The PDK used here is ASAP7 with modified .lib files: the timing, capacitance and power values were changed, while the .lef, .gds and wire RC files are unchanged. All results below are for the modified .lib, and differ from what the original PDK gives.

## config.mk

```make
export PLATFORM = asap7
export DESIGN_NAME = mode_controller
export DESIGN_NICKNAME = d
export VERILOG_FILES = /design/src/rtl/clock_pkg.sv /design/src/rtl/ack_timer.sv /design/src/rtl/mode_controller.sv
export SDC_FILE = /design/constraint.sdc
export NUM_CORES = 1
export LEC_CHECK = 0
export BC_NLDM_LIB_FILES = /design/modified/asap7sc7p5t_AO_RVT_FF_nldm_211120.lib /design/modified/asap7sc7p5t_INVBUF_RVT_FF_nldm_220122.lib /design/modified/asap7sc7p5t_OA_RVT_FF_nldm_211120.lib /design/modified/asap7sc7p5t_SIMPLE_RVT_FF_nldm_211120.lib /design/modified/asap7sc7p5t_SEQ_RVT_FF_nldm_220123.lib
export BUFFER_PORTS_ARGS = -buffer_cell BUFx4_ASAP7_75t_R
export CORE_ASPECT_RATIO = 1.75
export CORE_MARGIN = 1
export CORE_UTILIZATION = 40
export CORNER = BC
export CTS_BUF_LIST = BUFx8_ASAP7_75t_R
export DETAILED_ROUTE_END_ITERATION = 7
export HOLD_SLACK_MARGIN = 12.0
export PLACE_DENSITY = 0.63
export SYNTH_ARGS = -nofsm -noshare
export SYNTH_HDL_FRONTEND = slang
export SYNTH_SLANG_ARGS = --single-unit
```

## constraint.sdc

```tcl
# times in ps, capacitances in fF
create_clock -name clk -period 436 [get_ports clk]
set_input_delay 65.4 -clock clk [delete_from_list [all_inputs] [get_ports clk]]
set_output_delay 65.4 -clock clk [all_outputs]
set_load 5 [all_outputs]
```

## src/rtl/clock_pkg.sv

```systemverilog
// rtl/clock_pkg.sv - mode encodings, FSM state type and defaults shared by the mode controller.
package clock_pkg;

  localparam logic [1:0] MODE_CLOCK     = 2'd0;
  localparam logic [1:0] MODE_ALARM     = 2'd1;
  localparam logic [1:0] MODE_STOPWATCH = 2'd2;

  localparam int DEFAULT_ACK_TIMEOUT = 15;

  typedef enum logic [1:0] {
    ST_ACTIVE  = 2'd0,
    ST_PENDING = 2'd1,
    ST_RELEASE = 2'd2
  } state_t;

  function automatic logic [1:0] next_mode(input logic [1:0] mode);
    return (mode == MODE_STOPWATCH) ? MODE_CLOCK : mode + 2'd1;
  endfunction

  // Enable vector order is {stop_watch, alarm, clock}.
  function automatic logic [2:0] mode_onehot(input logic [1:0] mode);
    logic [2:0] grant;
    case (mode)
      MODE_CLOCK:     grant = 3'b001;
      MODE_ALARM:     grant = 3'b010;
      MODE_STOPWATCH: grant = 3'b100;
      default:        grant = 3'b000;
    endcase
    return grant;
  endfunction

endpackage

```

## src/rtl/ack_timer.sv

```systemverilog
// rtl/ack_timer.sv - saturating wait counter; done flags the enabled cycle whose increment reaches LIMIT.
module ack_timer #(
  parameter int LIMIT = 15
) (
  input  logic clk,
  input  logic rst,
  input  logic clear,
  input  logic enable,
  output logic done
);

  localparam int W = (LIMIT < 1) ? 1 : $clog2(LIMIT + 1);
  localparam logic [W-1:0] LIMIT_W = W'(LIMIT);
  localparam logic [W:0]   LIMIT_X = (W+1)'(LIMIT);

  logic [W-1:0] count;
  logic [W:0]   count_inc;
  logic         saturated;

  assign count_inc = {1'b0, count} + {{W{1'b0}}, 1'b1};
  assign saturated = (count == LIMIT_W);
  assign done      = enable && (count_inc >= LIMIT_X);

  always_ff @(posedge clk) begin
    if (rst || clear) begin
      count <= '0;
    end else if (enable && !saturated) begin
      count <= count_inc[W-1:0];
    end
  end

endmodule

```

## src/rtl/mode_controller.sv

```systemverilog
// rtl/mode_controller.sv - grants one of clock/alarm/stop_watch at a time and mirrors its display fields.
module mode_controller
  import clock_pkg::*;
#(
  parameter int ACK_TIMEOUT = DEFAULT_ACK_TIMEOUT
) (
  input  logic       clk,
  input  logic       rst,
  input  logic       sel_button,
  input  logic       clock_ack,
  input  logic       alarm_ack,
  input  logic       stop_watch_ack_flag,
  input  logic [5:0] clock_hi,
  input  logic [5:0] clock_lo,
  input  logic [5:0] alarm_hi,
  input  logic [5:0] alarm_lo,
  input  logic [5:0] sw_minutes,
  input  logic [5:0] sw_seconds,
  output logic       clock_en,
  output logic       alarm_en,
  output logic       stop_watch_en,
  output logic [5:0] disp_hi,
  output logic [5:0] disp_lo,
  output logic [1:0] active_mode,
  output logic       timeout_flag
);

  state_t     state_q, state_d;
  logic [1:0] mode_q, mode_d;
  logic [2:0] en_q, en_d;
  logic [5:0] hi_q, hi_d;
  logic [5:0] lo_q, lo_d;
  logic       flag_q, flag_d;

  logic       active_ack;
  logic [5:0] field_hi;
  logic [5:0] field_lo;
  logic       timer_done;

  ack_timer #(
    .LIMIT (ACK_TIMEOUT)
  ) u_ack_timer (
    .clk    (clk),
    .rst    (rst),
    .clear  (state_q == ST_ACTIVE),
    .enable (state_q == ST_PENDING),
    .done   (timer_done)
  );

  always_comb begin
    active_ack = 1'b0;
    field_hi   = 6'd0;
    field_lo   = 6'd0;
    case (mode_q)
      MODE_CLOCK: begin
        active_ack = clock_ack;
        field_hi   = clock_hi;
        field_lo   = clock_lo;
      end
      MODE_ALARM: begin
        active_ack = alarm_ack;
        field_hi   = alarm_hi;
        field_lo   = alarm_lo;
      end
      MODE_STOPWATCH: begin
        active_ack = stop_watch_ack_flag;
        field_hi   = sw_minutes;
        field_lo   = sw_seconds;
      end
      default: ;
    endcase
  end

  always_comb begin
    state_d = state_q;
    mode_d  = mode_q;
    en_d    = en_q;
    hi_d    = hi_q;
    lo_d    = lo_q;
    flag_d  = 1'b0;
    case (state_q)
      ST_ACTIVE: begin
        en_d = mode_onehot(mode_q);
        // The display follows the client only once its grant is already visible.
        if (|en_q) begin
          hi_d = field_hi;
          lo_d = field_lo;
        end
        if (sel_button) begin
          if (active_ack) begin
            state_d = ST_RELEASE;
            en_d    = 3'b000;
          end else begin
            state_d = ST_PENDING;
          end
        end
      end
      ST_PENDING: begin
        hi_d = field_hi;
        lo_d = field_lo;
        if (active_ack) begin
          state_d = ST_RELEASE;
          en_d    = 3'b000;
        end else if (timer_done) begin
          state_d = ST_RELEASE;
          en_d    = 3'b000;
          flag_d  = 1'b1;
        end
      end
      ST_RELEASE: begin
        mode_d  = next_mode(mode_q);
        en_d    = mode_onehot(mode_d);
        state_d = ST_ACTIVE;
      end
      default: begin
        state_d = ST_ACTIVE;
        en_d    = 3'b000;
      end
    endcase
  end

  always_ff @(posedge clk) begin
    if (rst) begin
      state_q <= ST_ACTIVE;
      mode_q  <= MODE_CLOCK;
      en_q    <= 3'b000;
      hi_q    <= 6'd0;
      lo_q    <= 6'd0;
      flag_q  <= 1'b0;
    end else begin
      state_q <= state_d;
      mode_q  <= mode_d;
      en_q    <= en_d;
      hi_q    <= hi_d;
      lo_q    <= lo_d;
      flag_q  <= flag_d;
    end
  end

  assign clock_en      = en_q[0];
  assign alarm_en      = en_q[1];
  assign stop_watch_en = en_q[2];
  assign disp_hi       = hi_q;
  assign disp_lo       = lo_q;
  assign active_mode   = mode_q;
  assign timeout_flag  = flag_q;

endmodule

```

## asap7_excerpts/config.mk

```make
# Some lines of asap7/config.mk
# A value set with ?= is a default, which the design's own settings replace.
export DONT_USE_CELLS          = *x1p*_ASAP7* *xp*_ASAP7*
export DONT_USE_CELLS          += SDF* ICG*
export MIN_ROUTING_LAYER       ?= M2
export MIN_CLK_ROUTING_LAYER   ?= M4
export MAX_ROUTING_LAYER       ?= M7
```

## asap7_excerpts/tech.lef

```lef
# Some lines of asap7/lef/asap7_tech_1x_201209.lef
LAYER M2
  TYPE ROUTING ;
  DIRECTION HORIZONTAL ;
  WIDTH 0.018 ;
  PITCH 0.045 0.036 ;
END M2
LAYER M3
  TYPE ROUTING ;
  DIRECTION VERTICAL ;
  PITCH 0.036 ;
  WIDTH 0.018 ;
END M3
LAYER M4
  TYPE ROUTING ;
  DIRECTION HORIZONTAL ;
  PITCH 0.048 ;
  WIDTH 0.024 ;
END M4
LAYER M5
  TYPE ROUTING ;
  DIRECTION VERTICAL ;
  PITCH 0.048 ;
  WIDTH 0.024 ;
END M5
LAYER M6
  TYPE ROUTING ;
  DIRECTION HORIZONTAL ;
  PITCH 0.064 ;
  WIDTH 0.032 ;
END M6
LAYER M7
  TYPE ROUTING ;
  DIRECTION VERTICAL ;
  PITCH 0.064 ;
  WIDTH 0.032 ;
  TYPE ROUTING ;
  DIRECTION VERTICAL ;
END M7
# Some lines of asap7/lef/asap7sc7p5t_28_R_1x_220121a.lef
SITE asap7sc7p5t
  CLASS CORE ;
  SIZE 0.054 BY 0.270 ;
END asap7sc7p5t
```

## asap7_excerpts/setRC.tcl

```tcl
# Some lines of asap7/setRC.tcl
# kohm/um and fF/um, for estimates until the routed wires are extracted.
set_layer_rc -layer M2 -resistance 4.62311E-02 -capacitance 1.84542E-01
set_layer_rc -layer M3 -resistance 3.63251E-02 -capacitance 1.53955E-01
set_layer_rc -layer M4 -resistance 2.03083E-02 -capacitance 1.89434E-01
set_layer_rc -layer M5 -resistance 1.93005E-02 -capacitance 1.71593E-01
set_layer_rc -layer M6 -resistance 1.18619E-02 -capacitance 1.76146E-01
set_layer_rc -layer M7 -resistance 1.25311E-02 -capacitance 1.47030E-01
set_wire_rc -signal -resistance 3.23151E-02 -capacitance 1.73323E-01
set_wire_rc -clock -resistance 5.13971E-02 -capacitance 1.44549E-01
```

## asap7_excerpts/modified/cells.lib

```liberty
/* Modified .lib (not the original ASAP7 values) */
/* Excerpt of the modified library that the flow read. It holds, for a selection of cell families,
   the type with the most total area after synthesis of the first run. It also covers part of the
   worst setup path after synthesis of the first run. Some of that path's arcs have their delay
   table, with only the index points near the path's slews and loads. The other tables are samples,
   cut to their first index points. Units and nominal conditions, the same in each file, are given
   once. Other cells, attributes and tables are omitted. */
/* /design/modified/asap7sc7p5t_AO_RVT_FF_nldm_211120.lib (modified) */
library (asap7sc7p5t_AO_RVT_FF_nldm_211120) {
  delay_model : table_lookup;
  capacitive_load_unit (1,ff);
  leakage_power_unit : "1pW";
  time_unit : "1ps";
  voltage_unit : "1V";
  input_threshold_pct_fall : 50;
  input_threshold_pct_rise : 50;
  nom_voltage : 0.77;
  output_threshold_pct_fall : 50;
  output_threshold_pct_rise : 50;
  slew_lower_threshold_pct_fall : 10;
  slew_lower_threshold_pct_rise : 10;
  slew_upper_threshold_pct_fall : 90;
  slew_upper_threshold_pct_rise : 90;
  lu_table_template (delay_template_7x7_x1) {
    variable_1 : input_net_transition;
    variable_2 : total_output_net_capacitance;
  }
  power_lut_template (power_template_7x7_x1) {
    variable_1 : input_transition_time;
    variable_2 : total_output_net_capacitance;
  }
  cell (AO21x1_ASAP7_75t_R) {
    area : 0.08748;
    leakage_power () {
      value : 68.8927;
    }
    pin (Y) {
      direction : output;
      function : "(A1 * A2) + (B)";
      timing () {
        related_pin : "A1";
        timing_sense : positive_unate;
        timing_type : combinational;
        cell_rise (delay_template_7x7_x1) {
          index_1 ("5, 10, 20");
          index_2 ("0.72, 1.44, 2.88");
          values ( \
            "9.96746, 11.8062, 15.0998", \
            "10.6772, 12.519, 15.8081", \
            "11.8522, 13.7277, 17.0519" \
          );
        }
      }
      internal_power () {
        related_pin : "B";
        when : "(!A1 * !A2)";
        rise_power (power_template_7x7_x1) {
          index_1 ("5, 10");
          index_2 ("0.72, 1.44, 2.88");
          values ( \
            "0.123317, 0.129119, 0.13415", \
            "0.117396, 0.12217, 0.127377" \
          );
        }
      }
    }
    pin (A1) {
      direction : input;
      capacitance : 0.620008;
      rise_capacitance : 0.620008;
      fall_capacitance : 0.611597;
    }
    pin (A2) {
      direction : input;
      capacitance : 0.634173;
      rise_capacitance : 0.634173;
      fall_capacitance : 0.634001;
    }
    pin (B) {
      direction : input;
      capacitance : 0.634463;
      rise_capacitance : 0.626818;
      fall_capacitance : 0.634463;
    }
  }
}
/* /design/modified/asap7sc7p5t_INVBUF_RVT_FF_nldm_220122.lib (modified) */
library (asap7sc7p5t_INVBUF_RVT_FF_nldm_211120) {
  lu_table_template (delay_template_7x7_x1) {
    variable_1 : input_net_transition;
    variable_2 : total_output_net_capacitance;
  }
  cell (BUFx6f_ASAP7_75t_R) {
    area : 0.1458;
    leakage_power () {
      value : 357.474;
    }
    pin (Y) {
      direction : output;
      function : "A";
      timing () {
        related_pin : "A";
        timing_sense : positive_unate;
        timing_type : combinational;
        cell_rise (delay_template_7x7_x1) {
          index_1 ("5, 10, 20");
          index_2 ("2.88, 5.76");
          values ( \
            "7.82572, 9.01481", \
            "8.92864, 10.1117", \
            "10.7033, 11.9001" \
          );
        }
      }
    }
    pin (A) {
      direction : input;
      capacitance : 1.06653;
      rise_capacitance : 1.06653;
      fall_capacitance : 1.0637;
    }
  }
  cell (INVx1_ASAP7_75t_R) {
    area : 0.04374;
    leakage_power () {
      value : 51.8598;
    }
    pin (Y) {
      direction : output;
      function : "!A";
    }
    pin (A) {
      direction : input;
      capacitance : 0.560647;
      rise_capacitance : 0.560616;
      fall_capacitance : 0.560647;
    }
  }
  cell (INVx5_ASAP7_75t_R) {
    area : 0.10206;
    pin (Y) {
      direction : output;
      function : "!A";
      timing () {
        related_pin : "A";
        timing_sense : negative_unate;
        timing_type : combinational;
        cell_fall (delay_template_7x7_x1) {
          index_1 ("20, 40, 80, 160");
          index_2 ("2.88, 5.76, 11.52");
          values ( \
            "6.9931, 9.56082, 13.5087", \
            "8.69265, 12.1331, 17.4009", \
            "10.6326, 15.2093, 22.3095", \
            "12.5934, 18.7305, 28.2105" \
          );
        }
      }
    }
    pin (A) {
      direction : input;
      capacitance : 2.6473;
      rise_capacitance : 2.6473;
      fall_capacitance : 2.64215;
    }
  }
}
/* /design/modified/asap7sc7p5t_OA_RVT_FF_nldm_211120.lib (modified) */
library (asap7sc7p5t_OA_RVT_FF_nldm_211120) {
  lu_table_template (delay_template_7x7_x1) {
    variable_1 : input_net_transition;
    variable_2 : total_output_net_capacitance;
  }
  power_lut_template (power_template_7x7_x1) {
    variable_1 : input_transition_time;
    variable_2 : total_output_net_capacitance;
  }
  cell (OA211x2_ASAP7_75t_R) {
    area : 0.11664;
    leakage_power () {
      value : 141.732;
    }
    pin (Y) {
      direction : output;
      function : "(A1 * B * C) + (A2 * B * C)";
      timing () {
        related_pin : "A1";
        timing_sense : positive_unate;
        timing_type : combinational;
        cell_rise (delay_template_7x7_x1) {
          index_1 ("10, 20");
          index_2 ("1.44, 2.88");
          values ( \
            "20.5709, 23.3318", \
            "23.277, 26.1049" \
          );
        }
      }
      internal_power () {
        related_pin : "C";
        when : "(!A1 * A2 * B)";
        rise_power (power_template_7x7_x1) {
          index_1 ("5, 10, 20");
          index_2 ("1.44, 2.88");
          values ( \
            "0.232196, 0.238266", \
            "0.230043, 0.235908", \
            "0.22737, 0.232325" \
          );
        }
      }
    }
    pin (A1) {
      direction : input;
      capacitance : 0.384228;
      rise_capacitance : 0.381014;
      fall_capacitance : 0.384228;
    }
    pin (A2) {
      direction : input;
      capacitance : 0.404997;
      rise_capacitance : 0.404748;
      fall_capacitance : 0.404997;
    }
    pin (B) {
      direction : input;
      capacitance : 0.310282;
      rise_capacitance : 0.310282;
      fall_capacitance : 0.305507;
    }
    pin (C) {
      direction : input;
      capacitance : 0.317555;
      rise_capacitance : 0.317555;
      fall_capacitance : 0.311791;
    }
  }
}
/* /design/modified/asap7sc7p5t_SIMPLE_RVT_FF_nldm_211120.lib (modified) */
library (asap7sc7p5t_SIMPLE_RVT_FF_nldm_250407) {
  lu_table_template (delay_template_7x7) {
    variable_1 : input_net_transition;
    variable_2 : total_output_net_capacitance;
  }
  cell (AND3x1_ASAP7_75t_R) {
    area : 0.08748;
    cell_leakage_power : 54.81;
    leakage_power () {
      value : 54.81;
    }
    pin (Y) {
      direction : output;
      function : "(A * B * C)";
      timing () {
        related_pin : "A";
        timing_sense : positive_unate;
        timing_type : combinational;
        cell_rise (delay_template_7x7) {
          index_1 ("5, 10, 20");
          index_2 ("0.72, 1.44, 2.88");
          values ( \
            "11.8655, 13.7939, 17.0868", \
            "12.8114, 14.7291, 18.0169", \
            "14.6865, 16.6143, 19.9124" \
          );
        }
      }
    }
    pin (A) {
      direction : input;
      capacitance : 0.601056;
      rise_capacitance : 0.600228;
      fall_capacitance : 0.601056;
    }
    pin (B) {
      direction : input;
      capacitance : 0.563451;
      rise_capacitance : 0.563451;
      fall_capacitance : 0.553174;
    }
    pin (C) {
      direction : input;
      capacitance : 0.593784;
      rise_capacitance : 0.593784;
      fall_capacitance : 0.5828;
    }
  }
  cell (NAND2x1_ASAP7_75t_R) {
    area : 0.08748;
    cell_leakage_power : 75.9437;
    leakage_power () {
      value : 75.9437;
    }
    pin (Y) {
      direction : output;
      function : "(!A) + (!B)";
      timing () {
        related_pin : "B";
        timing_sense : negative_unate;
        timing_type : combinational;
        cell_rise (delay_template_7x7) {
          index_1 ("5, 10, 20, 40");
          index_2 ("0.72, 1.44");
          values ( \
            "6.16731, 8.22897", \
            "7.72583, 9.81723", \
            "9.94574, 12.7116", \
            "13.1964, 16.8201" \
          );
        }
      }
    }
    pin (A) {
      direction : input;
      capacitance : 0.895553;
      rise_capacitance : 0.895553;
      fall_capacitance : 0.867607;
    }
    pin (B) {
      direction : input;
      capacitance : 0.896856;
      rise_capacitance : 0.89552;
      fall_capacitance : 0.896856;
    }
  }
  cell (NOR2x1_ASAP7_75t_R) {
    area : 0.08748;
    cell_leakage_power : 61.4697;
    leakage_power () {
      value : 61.4697;
    }
    pin (Y) {
      direction : output;
      function : "(!A * !B)";
      timing () {
        related_pin : "A";
        timing_sense : negative_unate;
        timing_type : combinational;
        cell_rise (delay_template_7x7) {
          index_1 ("5, 10, 20");
          index_2 ("0.72, 1.44");
          values ( \
            "5.4229, 6.93272", \
            "6.39697, 7.95498", \
            "7.65188, 9.50947" \
          );
        }
      }
    }
    pin (A) {
      direction : input;
      capacitance : 0.882446;
      rise_capacitance : 0.852728;
      fall_capacitance : 0.882446;
    }
    pin (B) {
      direction : input;
      capacitance : 0.894394;
      rise_capacitance : 0.894394;
      fall_capacitance : 0.892806;
    }
  }
  cell (OR3x1_ASAP7_75t_R) {
    area : 0.08748;
    cell_leakage_power : 111.394;
    leakage_power () {
      value : 111.394;
    }
    pin (Y) {
      direction : output;
      function : "(A) + (B) + (C)";
    }
    pin (A) {
      direction : input;
      capacitance : 0.529493;
      rise_capacitance : 0.529493;
      fall_capacitance : 0.528498;
    }
    pin (B) {
      direction : input;
      capacitance : 0.496681;
      rise_capacitance : 0.487183;
      fall_capacitance : 0.496681;
    }
    pin (C) {
      direction : input;
      capacitance : 0.523477;
      rise_capacitance : 0.512862;
      fall_capacitance : 0.523477;
    }
  }
  cell (OR4x1_ASAP7_75t_R) {
    area : 0.10206;
    pin (Y) {
      direction : output;
      function : "(A) + (B) + (C) + (D)";
      timing () {
        related_pin : "C";
        timing_sense : positive_unate;
        timing_type : combinational;
        cell_fall (delay_template_7x7) {
          index_1 ("10, 20, 40");
          index_2 ("2.88, 5.76");
          values ( \
            "27.4562, 33.9524", \
            "28.9025, 35.401", \
            "31.4793, 38.0469" \
          );
        }
      }
    }
    pin (A) {
      direction : input;
      capacitance : 0.532113;
      rise_capacitance : 0.532113;
      fall_capacitance : 0.530858;
    }
    pin (B) {
      direction : input;
      capacitance : 0.497052;
      rise_capacitance : 0.487737;
      fall_capacitance : 0.497052;
    }
    pin (C) {
      direction : input;
      capacitance : 0.495991;
      rise_capacitance : 0.485729;
      fall_capacitance : 0.495991;
    }
    pin (D) {
      direction : input;
      capacitance : 0.510659;
      rise_capacitance : 0.499503;
      fall_capacitance : 0.510659;
    }
  }
  cell (XNOR2x1_ASAP7_75t_R) {
    area : 0.17496;
    cell_leakage_power : 115.023;
    leakage_power () {
      value : 115.023;
    }
    pin (Y) {
      direction : output;
      function : "(A * B) + (!A * !B)";
      timing () {
        related_pin : "A";
        timing_sense : non_unate;
        timing_type : combinational;
        cell_rise (delay_template_7x7) {
          index_1 ("5, 10, 20");
          index_2 ("0.72, 1.44");
          values ( \
            "7.4134, 9.39428", \
            "8.98155, 10.9251", \
            "11.4576, 13.867" \
          );
        }
      }
    }
    pin (A) {
      direction : input;
      capacitance : 1.54672;
      rise_capacitance : 1.50565;
      fall_capacitance : 1.54672;
    }
    pin (B) {
      direction : input;
      capacitance : 1.5633;
      rise_capacitance : 1.55015;
      fall_capacitance : 1.5633;
    }
  }
}
/* /design/modified/asap7sc7p5t_SEQ_RVT_FF_nldm_220123.lib (modified) */
library (asap7sc7p5t_SEQ_RVT_FF_nldm_220123) {
  lu_table_template (delay_template_7x7) {
    variable_1 : input_net_transition;
    variable_2 : total_output_net_capacitance;
  }
  power_lut_template (passive_power_template_7x1) {
    variable_1 : input_transition_time;
  }
  cell (DFFHQNx1_ASAP7_75t_R) {
    area : 0.2916;
    leakage_power () {
      value : 131.107;
    }
    pin (QN) {
      direction : output;
      function : "IQN";
      timing () {
        related_pin : "CLK";
        timing_sense : non_unate;
        timing_type : rising_edge;
        cell_rise (delay_template_7x7) {
          index_1 ("5, 10");
          index_2 ("2.88, 5.76");
          values ( \
            "44.6595, 54.232", \
            "46.2758, 55.8698" \
          );
        }
      }
    }
    pin (CLK) {
      direction : input;
      capacitance : 0.438488;
      rise_capacitance : 0.434657;
      fall_capacitance : 0.438488;
      internal_power () {
        when : "(!D * !QN)";
        fall_power (passive_power_template_7x1) {
          index_1 ("5, 10");
          values ( \
            "0.82483, 0.818172" \
          );
        }
      }
    }
    pin (D) {
      direction : input;
      capacitance : 0.521934;
      rise_capacitance : 0.521934;
      fall_capacitance : 0.520175;
    }
    ff (IQN,IQNN) {
      clocked_on : "CLK";
      next_state : "!D";
    }
  }
}
```

The following results are with the modified .lib, not the original.
[The excerpt's cells in the synthesized netlist of the first run]
Cells by type
  DFFHQNx1: number 24, total area 6.998 sq um
  AO21x1: number 42, total area 3.674 sq um
  OA211x2: number 14, total area 1.633 sq um
  BUFx6f: number 11, total area 1.604 sq um
  AND3x1: number 15, total area 1.312 sq um
  OR3x1: number 11, total area 0.962 sq um
  INVx1: number 18, total area 0.787 sq um
  NAND2x1: number 7, total area 0.612 sq um
  OR4x1: number 2, total area 0.204 sq um
  NOR2x1: number 2, total area 0.175 sq um
  XNOR2x1: number 1, total area 0.175 sq um
  INVx5: number 1, total area 0.102 sq um
  other types (12): number 51, total area 4.534 sq um
  total: number 199, total area 22.774 sq um

[Cell delays on the worst setup path before layout of the first run]
Ideal clock, no wire load.
Start of the path
  path type: reg2reg
  launch clock arrival: 0.0 ps
Arc by arc
  DFFHQNx1: pins CLK->QN, transitions rise->rise, input transition 0.0 ps, fanout 5, load 5.31 fF, cell delay 51.1 ps, output arrival 51.1 ps
  INVx5: pins A->Y, transitions rise->fall, input transition 41.4 ps, fanout 9, load 5.32 fF, cell delay 11.7 ps, output arrival 62.8 ps
  OR4x1: pins C->Y, transitions fall->fall, input transition 14.8 ps, fanout 4, load 3.23 fF, cell delay 28.9 ps, output arrival 91.7 ps
  NAND2x1: pins B->Y, transitions fall->rise, input transition 18.3 ps, fanout 3, load 1.22 fF, cell delay 11.4 ps, output arrival 103.2 ps
  BUFx2: pins A->Y, transitions rise->rise, input transition 17.0 ps, fanout 10, load 3.81 fF, cell delay 13.9 ps, output arrival 117.1 ps
  OA211x2: pins A1->Y, transitions rise->rise, input transition 10.2 ps, fanout 1, load 1.07 fF, cell delay 19.9 ps, output arrival 137.0 ps
  BUFx6f: pins A->Y, transitions rise->rise, input transition 9.1 ps, fanout 1, load 0.52 fF, cell delay 7.8 ps, output arrival 144.8 ps
At the end point
  arrival: 144.8 ps
  data required time: 420.6 ps
  path slack: 275.9 ps

The following results are with the modified .lib, not the original.
==> impl_metrics.env, run 1 <==
export IMPL_rrSetupSlack_ps=205
export IMPL_first_pass_iters=2
export IMPL_cpMaxStageDelayCell="DFFHQNx1"
export IMPL_setup_violations=0
export IMPL_core_area_um2=55.1
export IMPL_synth_area_top_cells="DFFHQNx1, AO21x1, OA211x2"
export IMPL_clk_latency_ps=24
export IMPL_rr_endpoint="state_q[0]"
export IMPL_netlist_area_um2=22.8
export IMPL_portBuffers=59
export IMPL_io_pin_count=60
export IMPL_cts_buffer_depth=2
export IMPL_wl_per_cell_um=1.58
export IMPL_cts_setup_buffers=0
export IMPL_fp_row_count=36
export IMPL_p_switching_w=0.0000671
export IMPL_worstSetupPathType="reg2out"
export IMPL_outcome="finished clean"
export IMPL_crit_chain="INVx2 -> BUFx4"
export IMPL_share_comb_of_total_power_pct=32.1
export IMPL_min_period_over_period_pct=62.2
export IMPL_worstHoldStart="u_ack_timer.count[3]"
export IMPL_crit_fanout=32
export IMPL_r2r_start="active_mode[1]"
export IMPL_min_path_type="reg2reg"
export IMPL_fillers=311
export IMPL_syn_area_per_cell_um2=0.114
export IMPL_yosysWarnings=1
export IMPL_routed_wl_m4_um=31
export IMPL_dp_cells=303
export IMPL_layout_cells_non_filler=307
export IMPL_drive_above_1_share_pct=43.8
export IMPL_fmax_ghz=3.69
export IMPL_cts_resized_gates=0
export IMPL_wl_m2_um=166
export IMPL_drt_wl_total_um=485
export IMPL_worst_slack_ps=165
export IMPL_post_route_min_period_ps=271
export IMPL_report_final_slew_viol_count=0
export IMPL_rsz0062_at_grt="false"
export IMPL_fin_tns_setup_ps=0
export IMPL_finalPower_w=0.000254
export IMPL_ys_ff_latch=24
export IMPL_gp_congestion=0.503
export IMPL_dieArea_um2=92.3
export IMPL_clock_sinks=24
export IMPL_synth_top_cell_by_area="DFFHQNx1"
export IMPL_min_path_cells=1
export IMPL_dp_hpwl_um=370
export IMPL_initial_core_util_pct=41.3
export IMPL_n_antenna_cell=0
export IMPL_p_sw_share_pct=26.4
export IMPL_drc=0
export IMPL_routed_via_count=1720
export IMPL_worst_slew_pin_slew_ps=152
export IMPL_worstSetupEndpointType="output pin"
export IMPL_reg2reg_depth=5
export IMPL_nNetsFinal=278
export IMPL_final_area_um2=28.8
export IMPL_critPathMaxStageDelay_ps=100
export IMPL_via_per_inst=5.60
export IMPL_ys_flop_type="DFFHQNx1"
export IMPL_synth_seq_area_share_pct=30.7
export IMPL_final_antenna_net_count=0
export IMPL_synth_nets=241
export IMPL_p_clk_share_pct=22.6
export IMPL_track_usage_pct=6.62
export IMPL_die_y_um=12.0
export IMPL_cp_arrival_ps=206
export IMPL_synth_top_cell_area_share_pct=30.7
export IMPL_async_flop_share_pct=0
export IMPL_dr_first_iter_drc_count=65
export IMPL_numCtsBuffers=3
export IMPL_clkSlewWorstSetupHoldPaths_ps=9
export IMPL_area_delta_synth_final_pct=26.5
export IMPL_pre_cts_slack_ps=192
export IMPL_p_seq_share_pct=45.3
export IMPL_cts_tree="done"
export IMPL_grt_pass1_vias=1803
export IMPL_start_kind="register"
export IMPL_synth_distinct_cells=24
export IMPL_cts_hold_buffers_added=0
export IMPL_power_density_nw_per_um2=8830
export IMPL_p_int_w=0.000187
export IMPL_dpl_cell_area_um2=28.1
export IMPL_hold_end="u_ack_timer.count[3]"
export IMPL_slew_headroom_pct=52.6
export IMPL_syn_inst=199
export IMPL_finalHoldViolations=0
export IMPL_p_leak_nw=19.9
export IMPL_maxCapViolations=0
export IMPL_grt_pass1_wl_um=792
export IMPL_grt_max_degree=33
export IMPL_wl_m3_um=244
export IMPL_clock_skew_ps=1.12
export IMPL_root_buffer="BUFx8"
export IMPL_cts_htree_levels=1
export IMPL_grt_ovfl_total=0
export IMPL_die_x_um=7.70
export IMPL_crit_required_ps=371
export IMPL_ir_drop_mv=5.32
==> worst max path at each step <==
stage,end,cells after the start,slack [ps],startpoint
after floorplan,disp_hi[4],6,276,state_q[0]
after global placement,active_mode[1],2,192,active_mode[1]
after detailed placement,active_mode[1],2,192,active_mode[1]
after CTS,active_mode[1],2,166,active_mode[1]
after global routing,active_mode[1],2,154,active_mode[1]
final,active_mode[1],2,165,active_mode[1]
==> synth_stat cells, types with 2 or more instances <==
library cell  instances
AOI21x1               5
INVx1                18
OA211x2              14
OR4x1                 2
AND2x2               14
NAND2x1               7
AO21x1               42
AND3x1               15
BUFx6f               11
OR3x1                11
OA21x2                4
NOR2x1                2
INVx2                 5
OR2x2                 2
DFFHQNx1             24
BUFx2                15
==> cell type report <==
cell class | instances | area (um2) | area share (%)
Multi-Input combinational cell | 124 | 11.8 | 41.0
Sequential cell | 24 | 7.00 | 24.3
Timing Repair Buffer | 59 | 6.02 | 20.9
Tap cell | 72 | 2.10 | 7.29
Inverter | 24 | 1.18 | 4.10
Clock buffer | 4 | 0.700 | 2.43
==> power groups by stage <==
stage          Sequential, W  Combinational [W]  Clock [W]
6_report            0.000115          0.0000817  0.0000575
5_1_grt             0.000116          0.0000858  0.0000601
4_1_cts             0.000115          0.0000825  0.0000577
3_5_place_dp        0.000118          0.0000822          0
3_3_place_gp        0.000118          0.0000821          0
2_1_floorplan       0.000114          0.0000735          0
==> critical path: cells and delay by family, from the launching register on <==
| kind | cells | cell delay, ps |
|---|---|---|
| buffers and inverters | 2 | 75 |
| DFF | 1 | 100 |
==> cell usage in the layout (no fill, tap or decap) <==
cell type	synthesis	layout
BUFx8	0	4
NAND2x1	7	7
NOR3x1	1	1
AND4x1	1	1
NOR2x1	2	2
XNOR2x1	1	1
OR2x2	2	2
AOI211x1	1	1
INVx2	5	5
OR4x1	2	2
OAI21x1	1	1
INVx5	1	1
BUFx4	0	59
AND3x1	15	15
AO21x1	42	42
INVx1	18	18
OR3x1	11	11
OA21x2	4	4
DFFHQNx1	24	24
AND5x1	1	1
AND2x2	14	14
AOI21x1	5	5
OA211x2	14	14
==> per-stage QoR <==
stage	utilization [%]	hold WS, ps
floorplan	-	40.2
global placement	51.0	41.9
detailed placement	51.0	42.3
CTS	52.3	42.5
global route	52.3	43.6
finish	52.3	42.4
==> per-layer routing <==
metal | global-route usage, % | part of all wire [%]
M4 | 2.43 | 6.4
M5 | 3.98 | 8.7
M2 | 12.1 | 34
M7 | 0 | 0
M3 | 13.6 | 50
M6 | 0 | 0
==> flip-flops by register name (all words and copies together) (netlist names) <==
| name | flops |
|---|---|
| timeout_flag | 1 |
| active_mode | 2 |
| state_q | 2 |
| disp_lo | 6 |
| en_q | 3 |
| disp_hi | 6 |
| u_ack_timer.count | 4 |
==> cells by family (layout without fill, tap and decap cells) <==
group / Yosys count / after routing / synth area share, %
xor+xnor: 1 / 1 / 0.768
simple gates: 56 / 56 / 22.2
flops: 24 / 24 / 30.7
compound gates: 67 / 67 / 28.9
buf+inv: 51 / 87 / 17.4
No activity file was read; power rests on OpenSTA's default activity.
==> run 2, diff against run 1 <==
- PLACE_DENSITY: 0.63 -> 0.66
- clock period: 436 -> 240 ps (I/O delays scaled with it)
The following results are with the modified .lib, not the original.
==> impl_metrics.env, run 2 (synthesis gave the netlist of run 1 again) <==
export IMPL_root_buffer="BUFx8"
export IMPL_final_util_pct=52.7
export IMPL_cts_tree="done"
export IMPL_drc=0
export IMPL_dr_first_iter_drc_count=45
export IMPL_report_final_slew_viol_count=0
export IMPL_crit_fanout=13
export IMPL_worstSetupEndpointType="register"
export IMPL_cp_startpoint="state_q[0]"
export IMPL_numCtsBuffers=3
export IMPL_finalHoldViolations=0
export IMPL_maxCapViolations=0
export IMPL_track_usage_pct=6.51
export IMPL_cts_htree_levels=1
export IMPL_area_delta_synth_final_pct=27.6
export IMPL_cts_buffer_depth=2
export IMPL_core_area_um2=55.1
export IMPL_cts_hold_buffers_added=0
export IMPL_grt_ovfl_total=0
export IMPL_dp_hpwl_um=377
export IMPL_wl_per_cell_um=1.50
export IMPL_hold_end="en_q[1]"
export IMPL_slew_headroom_pct=77.5
export IMPL_final_common_cell="BUFx4"
export IMPL_final_antenna_net_count=0
export IMPL_n_antenna_cell=0
export IMPL_gp_congestion=0.501
export IMPL_rsz0062_at_grt="false"
export IMPL_cts_setup_buffers=0
export IMPL_drive_above_1_share_pct=44.8
export IMPL_nNetsFinal=282
export IMPL_io_pin_count=60
export IMPL_portBuffers=59
export IMPL_die_x_um=7.70
export IMPL_dp_cells=307
export IMPL_fp_row_count=36
export IMPL_p_leak_nw=20.5
export IMPL_cp_arrival_ps=200
export IMPL_reg2reg_depth=4
export IMPL_crit_required_ps=254
export IMPL_grt_max_degree=23
export IMPL_cts_resized_gates=0
export IMPL_outcome="finished clean"
export IMPL_layout_cells_non_filler=311
export IMPL_clkSlewWorstSetupHoldPaths_ps=8
export IMPL_power_density_nw_per_um2=15400
export IMPL_ir_drop_mv=7.41
export IMPL_clock_skew_ps=1.18
export IMPL_dieArea_um2=92.3
export IMPL_rr_endpoint="disp_lo[0]"
export IMPL_worst_slew_pin_slew_ps=72.1
export IMPL_min_path_cells=2
export IMPL_rrSetupSlack_ps=54
export IMPL_start_kind="register"
export IMPL_initial_core_util_pct=41.3
export IMPL_pre_cts_slack_ps=48.8
export IMPL_clock_sinks=24
export IMPL_worstHoldStart="rst"
export IMPL_via_per_inst=5.63
export IMPL_worst_slack_ps=53.7
export IMPL_r2r_start="state_q[0]"
export IMPL_final_cell_mix="BUFx4, AO21x1, DFFHQNx1"
export IMPL_drt_wl_total_um=465
export IMPL_first_pass_iters=4
export IMPL_fmax_ghz=5.37
export IMPL_routed_via_count=1751
export IMPL_dpl_cell_area_um2=28.5
export IMPL_grt_pass1_wl_um=784
export IMPL_die_y_um=12.0
export IMPL_post_route_min_period_ps=186
export IMPL_grt_pass1_vias=1847
export IMPL_min_path_type="in2reg"
export IMPL_setup_violations=0
export IMPL_final_area_um2=29.1
export IMPL_worstSetupPathType="reg2reg"
export IMPL_fin_tns_setup_ps=0
export IMPL_min_period_over_period_pct=77.6
export IMPL_clk_latency_ps=24
-- run 2: through the flow --
stage | hold slack, ps | total power [W]
final | 18.6 | 0.000448
after global routing | 18.5 | 0.000461
after CTS | 18.4 | 0.000451
after detailed placement | 43.0 | 0.000363
after global placement | 42.1 | 0.000363
after floorplan | 40.2 | 0.000342
-- run 2: power by group --
group / leakage (nW) / internal, W / switching (W)
clock: 0.703 / 0.0000473 / 0.0000425
combinational: 16.4 / 0.0000815 / 0.0000722
sequential: 3.39 / 0.000199 / 0.00000551
-- run 2: area by class of cell --
class,count,area (um2)
inverter,24,1.18
timing repair buffer,63,6.37
sequential,24,7.00
fill,326,26.1
tap,72,2.10
multi-input combinational,124,11.8
clock buffer,3,0.525
clock inverter,1,0.0729
-- run 2: how the worst max path moves through the flow --
stage | endpoint | slack (ps) | cells past startpoint
after floorplan | disp_hi[4] | 80 | 6
after global placement | disp_hi[3] | 51 | 4
after detailed placement | disp_lo[3] | 49 | 4
after CTS | disp_lo[0] | 53 | 4
after global routing | disp_lo[0] | 46 | 4
final | disp_lo[0] | 54 | 4
-- run 2: critical path: stages, from the launching register on --
cell and delay [ps]:
DFFHQNx1 55, INVx5 13, OR4x1 43, NAND2x1 36
OA211x2 27
-- run 2: routing by layer --
| metal | vias to the layer above | GRT usage, % | wire length [um] |
|---|---|---|---|
| M7 | - | 0 | 0 |
| M3 | 79 | 13.4 | 236 |
| M5 | 0 | 4.24 | 43 |
| M1 | 742 | - | - |
| M4 | 39 | 2.57 | 33 |
| M6 | 0 | 0 | 0 |
| M2 | 891 | 11.5 | 152 |
